===== src/rtl/seg7_pkg.sv =====
// Shared constants and state type for the 7-segment frame reader.
// Segment codes are active-low, bit 7 is the decimal point.
package seg7_pkg;

   localparam logic [7:0] SEG_H     = 8'h89;
   localparam logic [7:0] SEG_E     = 8'h86;
   localparam logic [7:0] SEG_L     = 8'hC7;
   localparam logic [7:0] SEG_O     = 8'hC0;
   localparam logic [7:0] SEG_FILL  = 8'h08;
   localparam logic [7:0] SEG_BLANK = 8'hFF;

   localparam logic [7:0] ASCII_H       = 8'h48;
   localparam logic [7:0] ASCII_E       = 8'h45;
   localparam logic [7:0] ASCII_L       = 8'h4C;
   localparam logic [7:0] ASCII_O       = 8'h4F;
   localparam logic [7:0] ASCII_FILL    = 8'h20;
   localparam logic [7:0] ASCII_BLANK   = 8'h20;
   localparam logic [7:0] ASCII_UNKNOWN = 8'h3F;

   typedef enum logic {
      ST_IDLE,
      ST_EMIT
   } reader_state_t;

endpackage


===== src/rtl/seg7_char_decode.sv =====
// Combinational segment-code to ASCII lookup; unknown codes give '?'
// with err set.
module seg7_char_decode
   import seg7_pkg::*;
(
   input  logic [7:0] seg,
   output logic [7:0] ascii,
   output logic       err
);

   always_comb begin
      ascii = ASCII_UNKNOWN;
      err   = 1'b1;
      case (seg)
         SEG_H:     begin ascii = ASCII_H;     err = 1'b0; end
         SEG_E:     begin ascii = ASCII_E;     err = 1'b0; end
         SEG_L:     begin ascii = ASCII_L;     err = 1'b0; end
         SEG_O:     begin ascii = ASCII_O;     err = 1'b0; end
         SEG_FILL:  begin ascii = ASCII_FILL;  err = 1'b0; end
         SEG_BLANK: begin ascii = ASCII_BLANK; err = 1'b0; end
         default:   begin ascii = ASCII_UNKNOWN; err = 1'b1; end
      endcase
   end

endmodule


===== src/rtl/seg7_frame_reader.sv =====
// Snapshots an active-low 7-segment frame and streams it out as ASCII,
// digit 0 first. Optional saturating error counter: SEG7_READER_ERRCNT_EN.
module seg7_frame_reader
   import seg7_pkg::*;
#(
   parameter int pNO_LED = 8
)
(
   input  logic                        clk,
   input  logic                        rst,
   input  logic [pNO_LED-1:0][7:0]     frame_in,
   input  logic                        frame_valid,
   output logic                        frame_ready,
   output logic [7:0]                  char_out,
   output logic [$clog2(pNO_LED)-1:0]  char_idx,
   output logic                        char_valid,
   input  logic                        char_ready,
   output logic                        char_last,
   output logic                        char_err,
`ifdef SEG7_READER_ERRCNT_EN
   output logic [7:0]                  err_cnt,
`endif
   output logic                        drop
);

   localparam int IDX_W = $clog2(pNO_LED);
   localparam logic [IDX_W-1:0] LAST_IDX = IDX_W'(pNO_LED - 1);

   reader_state_t           state, state_nxt;
   logic [pNO_LED-1:0][7:0] shadow;
   logic [IDX_W-1:0]        idx, idx_nxt;
   logic                    load;
   logic [7:0]              dec_ascii;
   logic                    dec_err;

   always_comb begin
      state_nxt = state;
      idx_nxt   = idx;
      load      = 1'b0;
      case (state)
         ST_IDLE: begin
            if (frame_valid) begin
               load      = 1'b1;
               idx_nxt   = '0;
               state_nxt = ST_EMIT;
            end
         end
         ST_EMIT: begin
            if (char_ready) begin
               if (idx == LAST_IDX) state_nxt = ST_IDLE;
               else                 idx_nxt   = idx + 1'b1;
            end
         end
         default: state_nxt = ST_IDLE;
      endcase
   end

   always_ff @(posedge clk) begin
      if (rst) begin
         state  <= ST_IDLE;
         idx    <= '0;
         shadow <= {pNO_LED{SEG_BLANK}};
         drop   <= 1'b0;
      end else begin
         state <= state_nxt;
         idx   <= idx_nxt;
         if (load) shadow <= frame_in;
         // any frame offered while emitting, including the final beat, is lost
         drop  <= frame_valid && (state == ST_EMIT);
      end
   end

   seg7_char_decode u_decode (
      .seg   (shadow[idx]),
      .ascii (dec_ascii),
      .err   (dec_err)
   );

   assign frame_ready = (state == ST_IDLE);
   assign char_valid  = (state == ST_EMIT);
   assign char_out    = dec_ascii;
   assign char_idx    = idx;
   assign char_last   = char_valid && (idx == LAST_IDX);
   assign char_err    = char_valid && dec_err;

`ifdef SEG7_READER_ERRCNT_EN
   always_ff @(posedge clk) begin
      if (rst)
         err_cnt <= '0;
      else if (char_valid && char_ready && char_err && (err_cnt != 8'hFF))
         err_cnt <= err_cnt + 8'd1;
   end
`endif

endmodule


===== config.mk =====
export PLATFORM = asap7
export DESIGN_NAME = seg7_frame_reader
export DESIGN_NICKNAME = d
export VERILOG_FILES = /design/src/rtl/seg7_pkg.sv /design/src/rtl/seg7_char_decode.sv /design/src/rtl/seg7_frame_reader.sv
export SDC_FILE = /design/constraint.sdc
export NUM_CORES = 1
export LEC_CHECK = 0
export BUFFER_PORTS_ARGS = -buffer_cell BUFx4_ASAP7_75t_R
export CORE_MARGIN = 1
export CORE_UTILIZATION = 51
export CORNER = WC
export DETAILED_ROUTE_END_ITERATION = 10
export PLACE_DENSITY = 0.76
export SKIP_LAST_GASP = 1
export SYNTH_ARGS = -nofsm -noshare
export SYNTH_HDL_FRONTEND = slang
export SYNTH_SLANG_ARGS = --single-unit

===== constraint.sdc =====
# times in ps, capacitances in fF
create_clock -name clk -period 550 [get_ports clk]
set_clock_uncertainty 20 [all_clocks]
set_input_delay 27.5 -clock clk [delete_from_list [all_inputs] [get_ports clk]]
set_output_delay 27.5 -clock clk [all_outputs]
set_load 5 [all_outputs]

## Yosys cells after proc, flatten, opt, wreduce, memory -nomap -nowiden

Index checks and enable logic that the tools add are counted.

- Word-level logic and storage cells: 43
- Bits of input ports: 68
- Register bits after elaboration: 69

- $add $sub $neg: 1
- Bitwise logic cells: 1
- Equal/unequal tests: 10
- Multiplexer cells: 13
- Reductions and logical operators: 6
- Order comparisons: 1

Operator list:

| cell | number |
|---|---|
| 8-bit equality test (second input constant) | 5 |
| 7-bit case mux with 5 select lines | 1 |
| 8-bit binary-select mux with 3-bit select | 1 |
| 3-bit 2-to-1 mux | 3 |
| 8-bit by 4-bit equality test with 1-bit output (second input constant) | 1 |
| 8-bit 2-to-1 mux | 1 |
| 2-bit != test (second input constant) | 3 |
| 3-bit case mux with 2 select lines | 1 |
| 6-bit OR reduction | 1 |
| 1-bit 2-to-1 mux | 5 |
| 3-bit by 4-bit < comparator with 1-bit output (second input constant) | 1 |
| 3-bit by 1-bit adder with 3-bit output (second input constant) | 1 |
| 3-bit equality test (second input constant) | 1 |
| 1-bit logical AND | 3 |
| 3-bit AND reduction | 1 |
| 1-bit case mux with 2 select lines | 1 |
| 2-bit OR reduction | 1 |
| 1-bit NOT | 1 |

## Logic depth before layout (Yosys ltp)

Gate-level depths: netlist of run 1.

- Word-level depth: 6
- Depth in mapped cells: 11

## Cells and area by module

Synthesis of run 1 repeated with hierarchy kept, for this count alone.

- Cells, all modules: 445
- Area total of the unflattened synthesis: 54.413 µm²

By module, submodules not included:

| module | instances | cells an instance | area an instance (µm²) |
|---|---|---|---|
| seg7_frame_reader | 1 | 413 | 51.336 |
| seg7_char_decode | 1 | 32 | 3.076 |

## Least setup slack after synthesis of run 1

No wires, ideal clock.

- Path type: register to output
- From: register idx[0], in the netlist char_idx[0]
- To: output port char_out[3]
- Stages on the path, launching flop included: 12
- Slack: -24.0 ps
- Data arrival time: 526.5 ps
- Buffers on the path: 3
- Cell sequence: DFFHQNx1 > BUFx12f > INVx8 > BUFx12f > NAND2x1 > OA211x2 > OR4x1 > OR3x1 > AO21x1 > AND3x1 > BUFx6f > OR3x1

- Cells in the longest elaborated chain, start to end: 5
- Elaborated cells between the ends (all ways): 10
- Classes of those cells: 6 x eq/ne; 3 x mux; 1 x reduce/logical

RTL lines:

| item | RTL line | RTL |
|---|---|---|
| start, declared | seg7_frame_reader.sv:31 | `logic [IDX_W-1:0] idx, idx_nxt;` |
| start signal, assigned | seg7_frame_reader.sv:66 | `idx <= idx_nxt;` |
| 8-bit binary-select mux with 3-bit select (*) | seg7_frame_reader.sv:74 | `.seg (shadow[idx]),` |
| 8-bit 2-to-1 mux (implied by the code) (*) | seg7_frame_reader.sv:74 |  |
| 8-bit by 4-bit equality test with 1-bit output / 8-bit equality test (equally long branches) | seg7_char_decode.sv:14 | `case (seg)` |
| 2-bit OR reduction (no line) | n/a |  |
| 7-bit case mux with 5 select lines (*) | seg7_char_decode.sv:14 |  |
| end, declared | seg7_frame_reader.sv:14 | `output logic [7:0] char_out,` |

Mark *: on every way between the ends. The rest lies on a longest branch, timed or not. The select of a mux whose other input is x is not followed.

## Worst setup path after layout of run 1

Ends and elaborated chain as after synthesis.

==> results of run 1 <==
==> state kept, by name (all words and copies together), names as in the netlist <==
| register | count |
|---|---|
| shadow | 64 |
| char_valid | 1 |
| drop | 1 |
| char_idx | 3 |
==> cells by family after synthesis <==
| group | after synthesis |
|---|---|
| AND/OR/NAND/NOR | 206 |
| AO/OA/AOI/OAI | 117 |
| flip-flops | 69 |
| buffers and inverters | 57 |
| XOR/XNOR | 1 |
| other | 1 |
==> timing repair <==
item,in CTS,in global routing
cloned,5,0
endpoints found under the setup margin,8,8
resized for setup,29,5
hold endpoints to repair,69,1
hold buffers,68,1
pin swaps,11,6
setup buffers,8,2
==> path summary, 6_finish.rpt <==
check                                         startpoint  slack (ps)                  endpoint
worst min-delay path                        frame_in[14]           9   shadow[14]$_SDFFE_PP1P_
worst min register to register   shadow[22]$_SDFFE_PP1P_          83   shadow[22]$_SDFFE_PP1P_
worst max-delay path            char_idx[0]$_SDFFE_PP0P_        -154               char_out[3]
worst max register to register  char_idx[0]$_SDFFE_PP0P_         120  char_idx[0]$_SDFFE_PP0P_
==> placed cells by master, fill, tap and decap left out, types with 4 or more instances in the layout <==
cell,instances
NOR3x1,5
INVx1,19
BUFx2,111
OA211x2,12
BUFx4f,6
AND2x2,23
OR3x1,8
OAI22x1,8
AND4x1,4
OR2x2,66
NAND2x1,80
BUFx3,10
AOI21x1,5
DFFHQNx1,68
BUFx4,76
BUFx6f,12
NOR2x1,4
AO21x1,82
==> worst max-delay path, delay by kind of cell, from the launching register on <==
family / cells / cell delay (ps)
AND/OR/NAND/NOR: 5 / 232
flip-flops: 1 / 130
AO/OA/AOI/OAI: 2 / 101
buffers and inverters: 3 / 94
==> area by class of cell <==
cell class	count	area, sq um
Fill cell	539	32.2
Multi-Input combinational cell	324	31.1
Sequential cell	69	20.1
Timing Repair Buffer	203	18.5
Tap cell	76	2.22
Inverter	23	1.33
Clock buffer	15	1.31
Timing Repair inverter	2	0.175
Tie cell	1	0.0437
==> per-stage QoR <==
step	setup TNS [ps]	hold slack [ps]	total power [uW]
final	-1099	8.52	275
after global routing	-1257	0.0941	283
after CTS	-1080	5.80	275
after detailed placement	-290	55.5	203
after global placement	-215	54.9	203
after floorplan	-16.9	11.4	185
==> power by group <==
part           internal (uW)  leakage (uW)  switching [uW]
clock                   27.0        0.0189            38.1
combinational           45.4         0.781            33.1
sequential               125         0.227            5.58
==> layer usage <==
metal / vias to the layer above / part of all wire, %
M7: - / 0
M2: 2299 / 40
M6: 0 / 0
M3: 239 / 47
M4: 56 / 8.8
M5: 0 / 4.2
M1: 1853 / -
==> results.yml, run 1 <==
global_route:
  grt_pass1_wl_microns: 1970
  grt.m3_usage_pct: 19.5
  grt-ovfl-total: 0
  grt_util_all_layers_pct: 9.81
  grt_use_m2_pct: 22.0
  first_global_vias: 4417
  grt_max_degree: 69
  m4_usage_pct: 2.93
  busiest_layer: "M2"
yosys:
  synth_ff_type: "DFFHQNx1"
  netlist_instances: 451
  synth.cell_area_sq_um: 56.0
  synth_top_cell_by_area: "DFFHQNx1"
  ys_ff_latch: 69
  synth_nets: 519
  post-synth-top-count-cell: "AO21x1"
  ys_types: 31
  yosys-top-cells-area: "DFFHQNx1 (36%), AO21x1 (13%), NAND2x1 (13%)"
  synthTopCellsByCount: "AO21x1 (82), NAND2x1 (81), DFFHQNx1 (69)"
  synth_top_area_share_pct: 35.9
  synth_area_per_cell_sq_um: 0.124
  async_flop_share_pct: 0
  synth_compound_area_share_pct: 21.1
  synth_adder_area_share_pct: 0
  synthSimpleGateAreaFrac_pct: 33.5
  yosysWarnings: 1
  synth_comb_area_leader: "simple AND/OR/NAND/NOR gates"
  synth-xor-area-share_pct: 0.286
  ys_seq_area_share_pct: 35.9
flow_run:
  drv_cap: 0
power:
  power.leakage_uw: 1.03
  powerDensity_mw_per_mm2: 3680
  vdd_drop_max_v: 0.00200
drt:
  first_pass_iters: 4
  num_vias: 4447
  wl_per_cell_microns: 1.65
  drtAntennaViolNets: 0
  wl_m3_microns: 555
  via_per_inst: 6.24
  wl_m4_microns: 104
  wl_m2_microns: 467
  drc_errors: 0
  routed_wl_microns: 1180
  dr.first_iter.drc_count: 73
status:
  violations: "setup timing"
  status: "finished, violations left"
final_layout:
  post-route-util_pct: 69.9
  drive_gt1_share_pct: 53.2
  finalNonFillerCells: 713
  syn2layout_area_growth_pct: 33.5
  antenna_cells: 0
  fin_area_sq_um: 74.8
  final_nets: 701
clocking:
  clk-insertion-delay-late_ps: 95
  cts_buffer_depth: 2
  clock_sinks: 69
  cts_tree: "done"
  cts-buffers-inserted: 9
  clkTransAtPathRegs_ps: 51
  cts_htree_levels: 3
  cts_root_buffer: "BUFx2"
worst_hold_path:
  hold_path.class: "in -> reg"
  whs_path_depth: 4
placed_design:
  dpl_cell_area_sq_um: 66.0
  dp_cells: 614
  hpwl_microns: 808
  place_ws_ps: -61.9
  portBuffers: 82
  gp_congestion: 0.637
worst_setup_path:
  max_stage_delay_ps: 130
  slowest_stage: "DFFHQNx2"
  reg2regPathDepth: 6
  end_kind: "output port"
  crit_path_max_fanout: 8
  startpoint_type: "flop"
  worstPathRequired_ps: 502
  cp_cell_sequence: "BUFx12f -> INVx11 -> NAND2x1 -> OA211x2 -> OR3x1 -> OR5x1 -> AO21x1 -> AND3x2 -> OR3x2 -> BUFx6f"
  crit_arrival_ps: 656
  path_class: "reg -> out"
timing:
  fmax_mhz: 1420
  worst_slew_pin_slew_ps: 191
  hold_violations: 0
  grt_setup_unrepaired: "yes"
  drv_slew: 0
  setup_viol: 8
  fin_ws_ps: -154
  slew_headroom_pct: 40.5
  period_minus_slack_ps: 704
  finalCritPeriodShare_pct: 128
floorplanning:
  die_area_sq_um: 156
  die_h_microns: 12.5
  core-area_sq_um: 107
  initial_core_util_pct: 52.4
  core.rowCount: 38
  die_x_microns: 12.5
  pin_count: 84
No activity file was read; power rests on OpenSTA's default activity.
==> run 2: changes to the inputs <==
--- a/config.mk
+++ b/config.mk
@@ -11,6 +11,7 @@
 export CORNER = WC
 export DETAILED_ROUTE_END_ITERATION = 10
 export PLACE_DENSITY = 0.76
+export RECOVER_POWER = 100
 export SKIP_LAST_GASP = 1
 export SYNTH_ARGS = -nofsm -noshare
 export SYNTH_HDL_FRONTEND = slang
==> run 2 against run 1 <==
  * The flow finishes with violations (slew limit, setup timing)
  * Setup slack got worse by 0.25 ps
  * Via count is essentially flat
  * Largest cell class unchanged
  * Sequential power barely moved
  * Wire length grew 0.51%
  * Critical endpoint unchanged
  * Global-route usage is the same
  * First-iteration DRC count fell by 18%
  * Die area unchanged
  * Core utilization fell by 0.11 points
  * Register-to-register slack worse by 120 ps
  * Clock power barely moved
  * Largest power group unchanged
  * Combinational power about the same
==> results.yml, run 2 (synthesis gave the netlist of run 1 again) <==
status:
  status: "finished, violations left"
  violations: "slew limit, setup timing"
global_route:
  m4_usage_pct: 2.93
  grt_max_degree: 69
  grt_use_m2_pct: 22.0
  busiest_layer: "M2"
  first_global_vias: 4417
  grt-ovfl-total: 0
  grt.m3_usage_pct: 19.5
  grt_pass1_wl_microns: 1970
  grt_util_all_layers_pct: 9.81
power:
  vdd_drop_max_v: 0.00200
  powerDensity_mw_per_mm2: 3690
  power.leakage_uw: 1.02
timing:
  fin_ws_ps: -154
  period_minus_slack_ps: 704
  hold_violations: 0
  tns_ps: -1100
  finalCritPeriodShare_pct: 128
  setup_viol: 8
  drv_slew: 58
  slew_headroom_pct: -17.9
  fmax_mhz: 1420
  worst_slew_pin_slew_ps: 377
  grt_setup_unrepaired: "yes"
  whs_ps: 8.68
floorplanning:
  pin_count: 84
  initial_core_util_pct: 52.4
  core-area_sq_um: 107
  die_x_microns: 12.5
  die_area_sq_um: 156
  core.rowCount: 38
  die_h_microns: 12.5
drt:
  first_pass_iters: 4
  wl_m3_microns: 562
  wl_per_cell_microns: 1.66
  num_vias: 4444
  dr.first_iter.drc_count: 60
  wl_m2_microns: 467
  wl_m4_microns: 103
  drc_errors: 0
  drtAntennaViolNets: 0
  routed_wl_microns: 1180
  via_per_inst: 6.23
placed_design:
  hpwl_microns: 808
  gp_congestion: 0.637
  portBuffers: 82
  dpl_cell_area_sq_um: 66.0
  dp_cells: 614
worst_setup_path:
  critPathBufInv: 3
  worstPathRequired_ps: 502
  end_kind: "output port"
  critical-path-top-delay-family: "simple AND/OR/NAND/NOR gates"
  critical_path.startpoint: "char_idx[0]$_SDFFE_PP0P_"
  crit_path_max_fanout: 8
  path_class: "reg -> out"
  rr_startpoint: "char_valid$_SDFF_PP0_"
  crit_arrival_ps: 656
  max_stage_delay_ps: 129
  slowest_stage: "DFFHQNx2"
  startpoint_type: "flop"
  cp_cell_sequence: "BUFx12f -> INVx11 -> NAND2x1 -> OA211x2 -> OR3x1 -> OR5x1 -> AO21x1 -> AND3x2 -> OR3x2 -> BUFx6f"
clocking:
  cts-buffers-inserted: 9
  cts_htree_levels: 3
  clkTransAtPathRegs_ps: 51
  clk-insertion-delay-late_ps: 95
  cts_root_buffer: "BUFx2"
  cts_buffer_depth: 2
  cts_tree: "done"
  clock_sinks: 69
worst_hold_path:
  min-delay-start: "frame_in[14]"
  hold_path.class: "in -> reg"
final_layout:
  fin_area_sq_um: 74.6
  regMostFlops: "shadow"
  finalNonFillerCells: 713
  antenna_cells: 0
  syn2layout_area_growth_pct: 33.3
  final_nets: 701
  most-common-layout-cells: "BUFx2 (113), AO21x1 (82), NAND2x1 (80), BUFx4 (76), DFFHQNx1 (68)"
  post-route-util_pct: 69.8
  largest_reg_flops: 64
  final_common_cell: "BUFx2"
  drive_gt1_share_pct: 53.2
flow_run:
  drv_cap: 0
==> run 2: cell count changes in the layout (fill, tap and decap cells not counted) <==
cell,delta
BUFx2,+2
BUFx5,-1
BUFx6f,-1
==> run 2: path summary, 6_finish.rpt <==
path         slack (ps)                       to  cells past startpoint
max reg2reg         0.5   shadow[3]$_SDFFE_PP1P_                      4
min                   9  shadow[14]$_SDFFE_PP1P_                      4
max                -154              char_out[3]                     10
min reg2reg          83  shadow[22]$_SDFFE_PP1P_                      2
==> run 2: repair_timing <==
item / in CTS / in global routing
setup buffers: 8 / 2
gates resized for setup: 29 / 5
endpoints found under the setup margin: 8 / 8
hold endpoints to repair: 69 / 1
hold buffers: 68 / 1
pin swaps: 11 / 6
cloned: 5 / 0
==> run 2: tightest hold or removal path, delay by kind of cell <==
kind	cells	cell delay (ps)
AOI/OAI and AO/OA	1	30
buffers and inverters	2	59
and+or+nand+nor	1	35
==> run 2: cell type report <==
class | instances | area [sq um]
clock buffer | 15 | 1.31
fill | 540 | 32.3
inverter | 23 | 1.33
multi-input combinational | 324 | 31.1
sequential | 69 | 20.1
tap | 76 | 2.22
tie | 1 | 0.0437
timing repair buffer | 203 | 18.4
timing repair inverter | 2 | 0.175
==> run 2: report_power, final <==
group	internal (uW)	total [uW]	leakage, uW	switching (uW)
clock network	27.0	65.1	0.0189	38.1
registers	125	130	0.227	5.60
logic	45.7	79.5	0.778	33.1
==> run 2: layer usage <==
metal  part of all wire, %  vias to the layer above
M6                       0                        0
M4                     8.7                       56
M2                      39                     2297
M1                       -                     1853
M3                      48                      238
M7                       0                        -
M5                     4.1                        0
==> run 2: through the flow <==
stage	setup slack (ps)	total power [uW]
6_report	-154	275
5_1_grt	-171	283
4_1_cts	-148	275
3_5_place_dp	-61.9	203
3_3_place_gp	-50.7	203
2_1_floorplan	-16.9	185
==> run 3: changes to the inputs <==
--- a/config.mk
+++ b/config.mk
@@ -7,11 +7,13 @@
 export LEC_CHECK = 0
 export BUFFER_PORTS_ARGS = -buffer_cell BUFx4_ASAP7_75t_R
 export CORE_MARGIN = 1
-export CORE_UTILIZATION = 51
+export CORE_UTILIZATION = 61
 export CORNER = WC
 export DETAILED_ROUTE_END_ITERATION = 10
-export PLACE_DENSITY = 0.76
+export PLACE_DENSITY = 0.86
 export RECOVER_POWER = 100
+export SETUP_SLACK_MARGIN = 30.0
+export SKIP_CTS_REPAIR_TIMING = 1
 export SKIP_LAST_GASP = 1
 export SYNTH_ARGS = -nofsm -noshare
 export SYNTH_HDL_FRONTEND = slang
==> constraint.sdc (replaced) <==
# times in ps, capacitances in fF
create_clock -name clk -period 875 [get_ports clk]
set_clock_uncertainty 20 [all_clocks]
set_input_delay 43.75 -clock clk [delete_from_list [all_inputs] [get_ports clk]]
set_output_delay 43.75 -clock clk [all_outputs]
set_load 5 [all_outputs]
==> run 3 against run 2 <==
  * Global-route usage fell by 0.27 points
  * Sequential share of layout area rose by 2.0 points
  * Via count decreased by 3.7%
  * Critical endpoint unchanged
  * Combinational power is 44% lower
  * Setup slack gained 210 ps
  * Worst hold slack improved by 2.4 ps
  * The run ends with slew limit unresolved
  * Die area decreased by 14%
  * Highest routed layer unchanged
  * Largest cell class unchanged
==> results.yml, run 3 (synthesis gave the netlist of run 1 again) <==
status:
  status: "finished, violations left"
  violations: "slew limit"
worst_setup_path:
  worstPathRequired_ps: 811
  reg2regPathDepth: 4
  end_kind: "output port"
  slowest_stage: "DFFHQNx3"
  crit_arrival_ps: 754
  r2r-end: "shadow[16]$_SDFFE_PP1P_"
  path_class: "reg -> out"
  rr_startpoint: "char_valid$_SDFF_PP0_"
  max_stage_delay_ps: 184
  cp_cell_sequence: "INVx8 -> NAND2x1 -> OA211x2 -> OR3x1 -> OR5x1 -> AO21x1 -> AND3x1 -> OR3x1 -> BUFx4"
  crit_path_max_fanout: 34
  startpoint_type: "flop"
  r2r_slack_ps: 274
  crit_top_cell: "OR3x1"
timing:
  slew_headroom_pct: -50.1
  period_minus_slack_ps: 818
  tns_ps: 0
  drv_slew: 130
  worst_slew_pin_slew_ps: 480
  fmax_mhz: 1220
  grt_setup_unrepaired: "no"
  hold_violations: 0
  finalCritPeriodShare_pct: 93.5
  whs_ps: 11.1
  setup_viol: 0
floorplanning:
  core-area_sq_um: 89.8
  initial_core_util_pct: 62.3
  die_x_microns: 11.6
  core.rowCount: 35
  die_h_microns: 11.6
  die_area_sq_um: 134
  pin_count: 84
global_route:
  grt.m3_usage_pct: 18.1
  grt_max_degree: 77
  busiest_layer: "M2"
  grt_use_m2_pct: 21.8
  grt_pass1_wl_microns: 1700
  grt-ovfl-total: 0
  grt_util_all_layers_pct: 9.54
  m4_usage_pct: 3.51
  first_global_vias: 3826
final_layout:
  regMostFlops: "shadow"
  syn2layout_area_growth_pct: 24.2
  post-route-util_pct: 77.5
  final_nets: 648
  finalNonFillerCells: 655
  drive_gt1_share_pct: 48.0
  largest_reg_flops: 64
  fillers: 445
  most-common-layout-cells: "AO21x1 (82), BUFx4 (82), NAND2x1 (81), BUFx2 (79), DFFHQNx1 (68)"
  antenna_cells: 0
power:
  power.leakage_uw: 0.896
  powerDensity_mw_per_mm2: 2620
  vdd_drop_max_v: 0.00165
  total_power_uw: 182
drt:
  first_pass_iters: 4
  num_vias: 4280
  routed_wl_microns: 1110
  drc_errors: 0
  dr.first_iter.drc_count: 93
  wl_per_cell_microns: 1.69
  via_per_inst: 6.53
  drtAntennaViolNets: 0
clocking:
  clkTransAtPathRegs_ps: 58
  clk-insertion-delay-late_ps: 98
  cts_tree: "done"
  cts-buffers-inserted: 9
  cts_root_buffer: "BUFx2"
  cts_htree_levels: 3
  cts_buffer_depth: 2
  clock_sinks: 69
placed_design:
  hpwl_microns: 761
  gp_congestion: 0.569
  dp_cells: 572
  portBuffers: 82
worst_hold_path:
  whs_path_depth: 4
  hold_end: "drop$_SDFF_PP0_"
  min-delay-start: "frame_valid"
  hold_path.class: "in -> reg"
flow_run:
  drv_cap: 0
run 3: cell types whose count changed in the layout (fill, tap and decap cells not counted), sizes merged:
cell / previous run / this run
BUF: 218 / 165
INV: 25 / 26
run 3: per-stage QoR:
| stage | cell area (sq um) | setup WS [ps] |
|---|---|---|
| 6_report | 69.6 | 57.0 |
| 5_1_grt | 69.6 | 38.6 |
| 4_1_cts | 64.8 | 51.2 |
| 3_5_place_dp | 62.9 | 168 |
| 3_3_place_gp | 62.9 | 184 |
| 2_1_floorplan | 56.0 | 285 |
run 3: final cells by class:
type | count | area, sq um | area share [%]
repair buffers | 152 | 13.5 | 19.4
tie cells | 1 | 0.0437 | 0.0629
clock inverters | 3 | 0.248 | 0.356
well taps | 70 | 2.04 | 2.93
clock buffers | 13 | 1.62 | 2.33
flip-flops and latches | 69 | 20.1 | 29.0
multi-input cells | 324 | 30.7 | 44.2
inverters | 23 | 1.27 | 1.82
run 3: layer usage:
| metal | wire length (microns) | up-vias |
|---|---|---|
| M1 | - | 1748 |
| M2 | 435 | 2220 |
| M3 | 534 | 260 |
| M4 | 93 | 52 |
| M5 | 44 | 0 |
| M6 | 0 | 0 |
| M7 | 0 | - |
run 3: worst max-delay path by stage:
stage	slack, ps	from	end	depth (start not counted)
global placement	184	char_idx[0]$_SDFFE_PP0P_	char_out[3]	9
floorplan	285	char_idx[0]$_SDFFE_PP0P_	char_out[3]	11
CTS	51	char_idx[0]$_SDFFE_PP0P_	char_out[3]	9
finish	57	char_idx[0]$_SDFFE_PP0P_	char_out[3]	9
detailed placement	168	char_idx[0]$_SDFFE_PP0P_	char_out[3]	9
global route	39	char_idx[0]$_SDFFE_PP0P_	char_out[3]	9
run 3: where the power goes:
part / internal (uW) / leakage (uW) / total (uW) / switching [uW]
registers: 78.4 / 0.228 / 82.6 / 4.04
logic: 25.2 / 0.636 / 44.8 / 18.9
clock network: 27.5 / 0.0326 / 54.6 / 27.0
total: 131 / 0.896 / 182 / 50.0
run 3: worst max-delay path, delay by kind of cell (launching register included):
family,cells,cell delay [ps]
buf+inv,2,110
simple gates,5,244
flops,1,184
compound gates,2,110
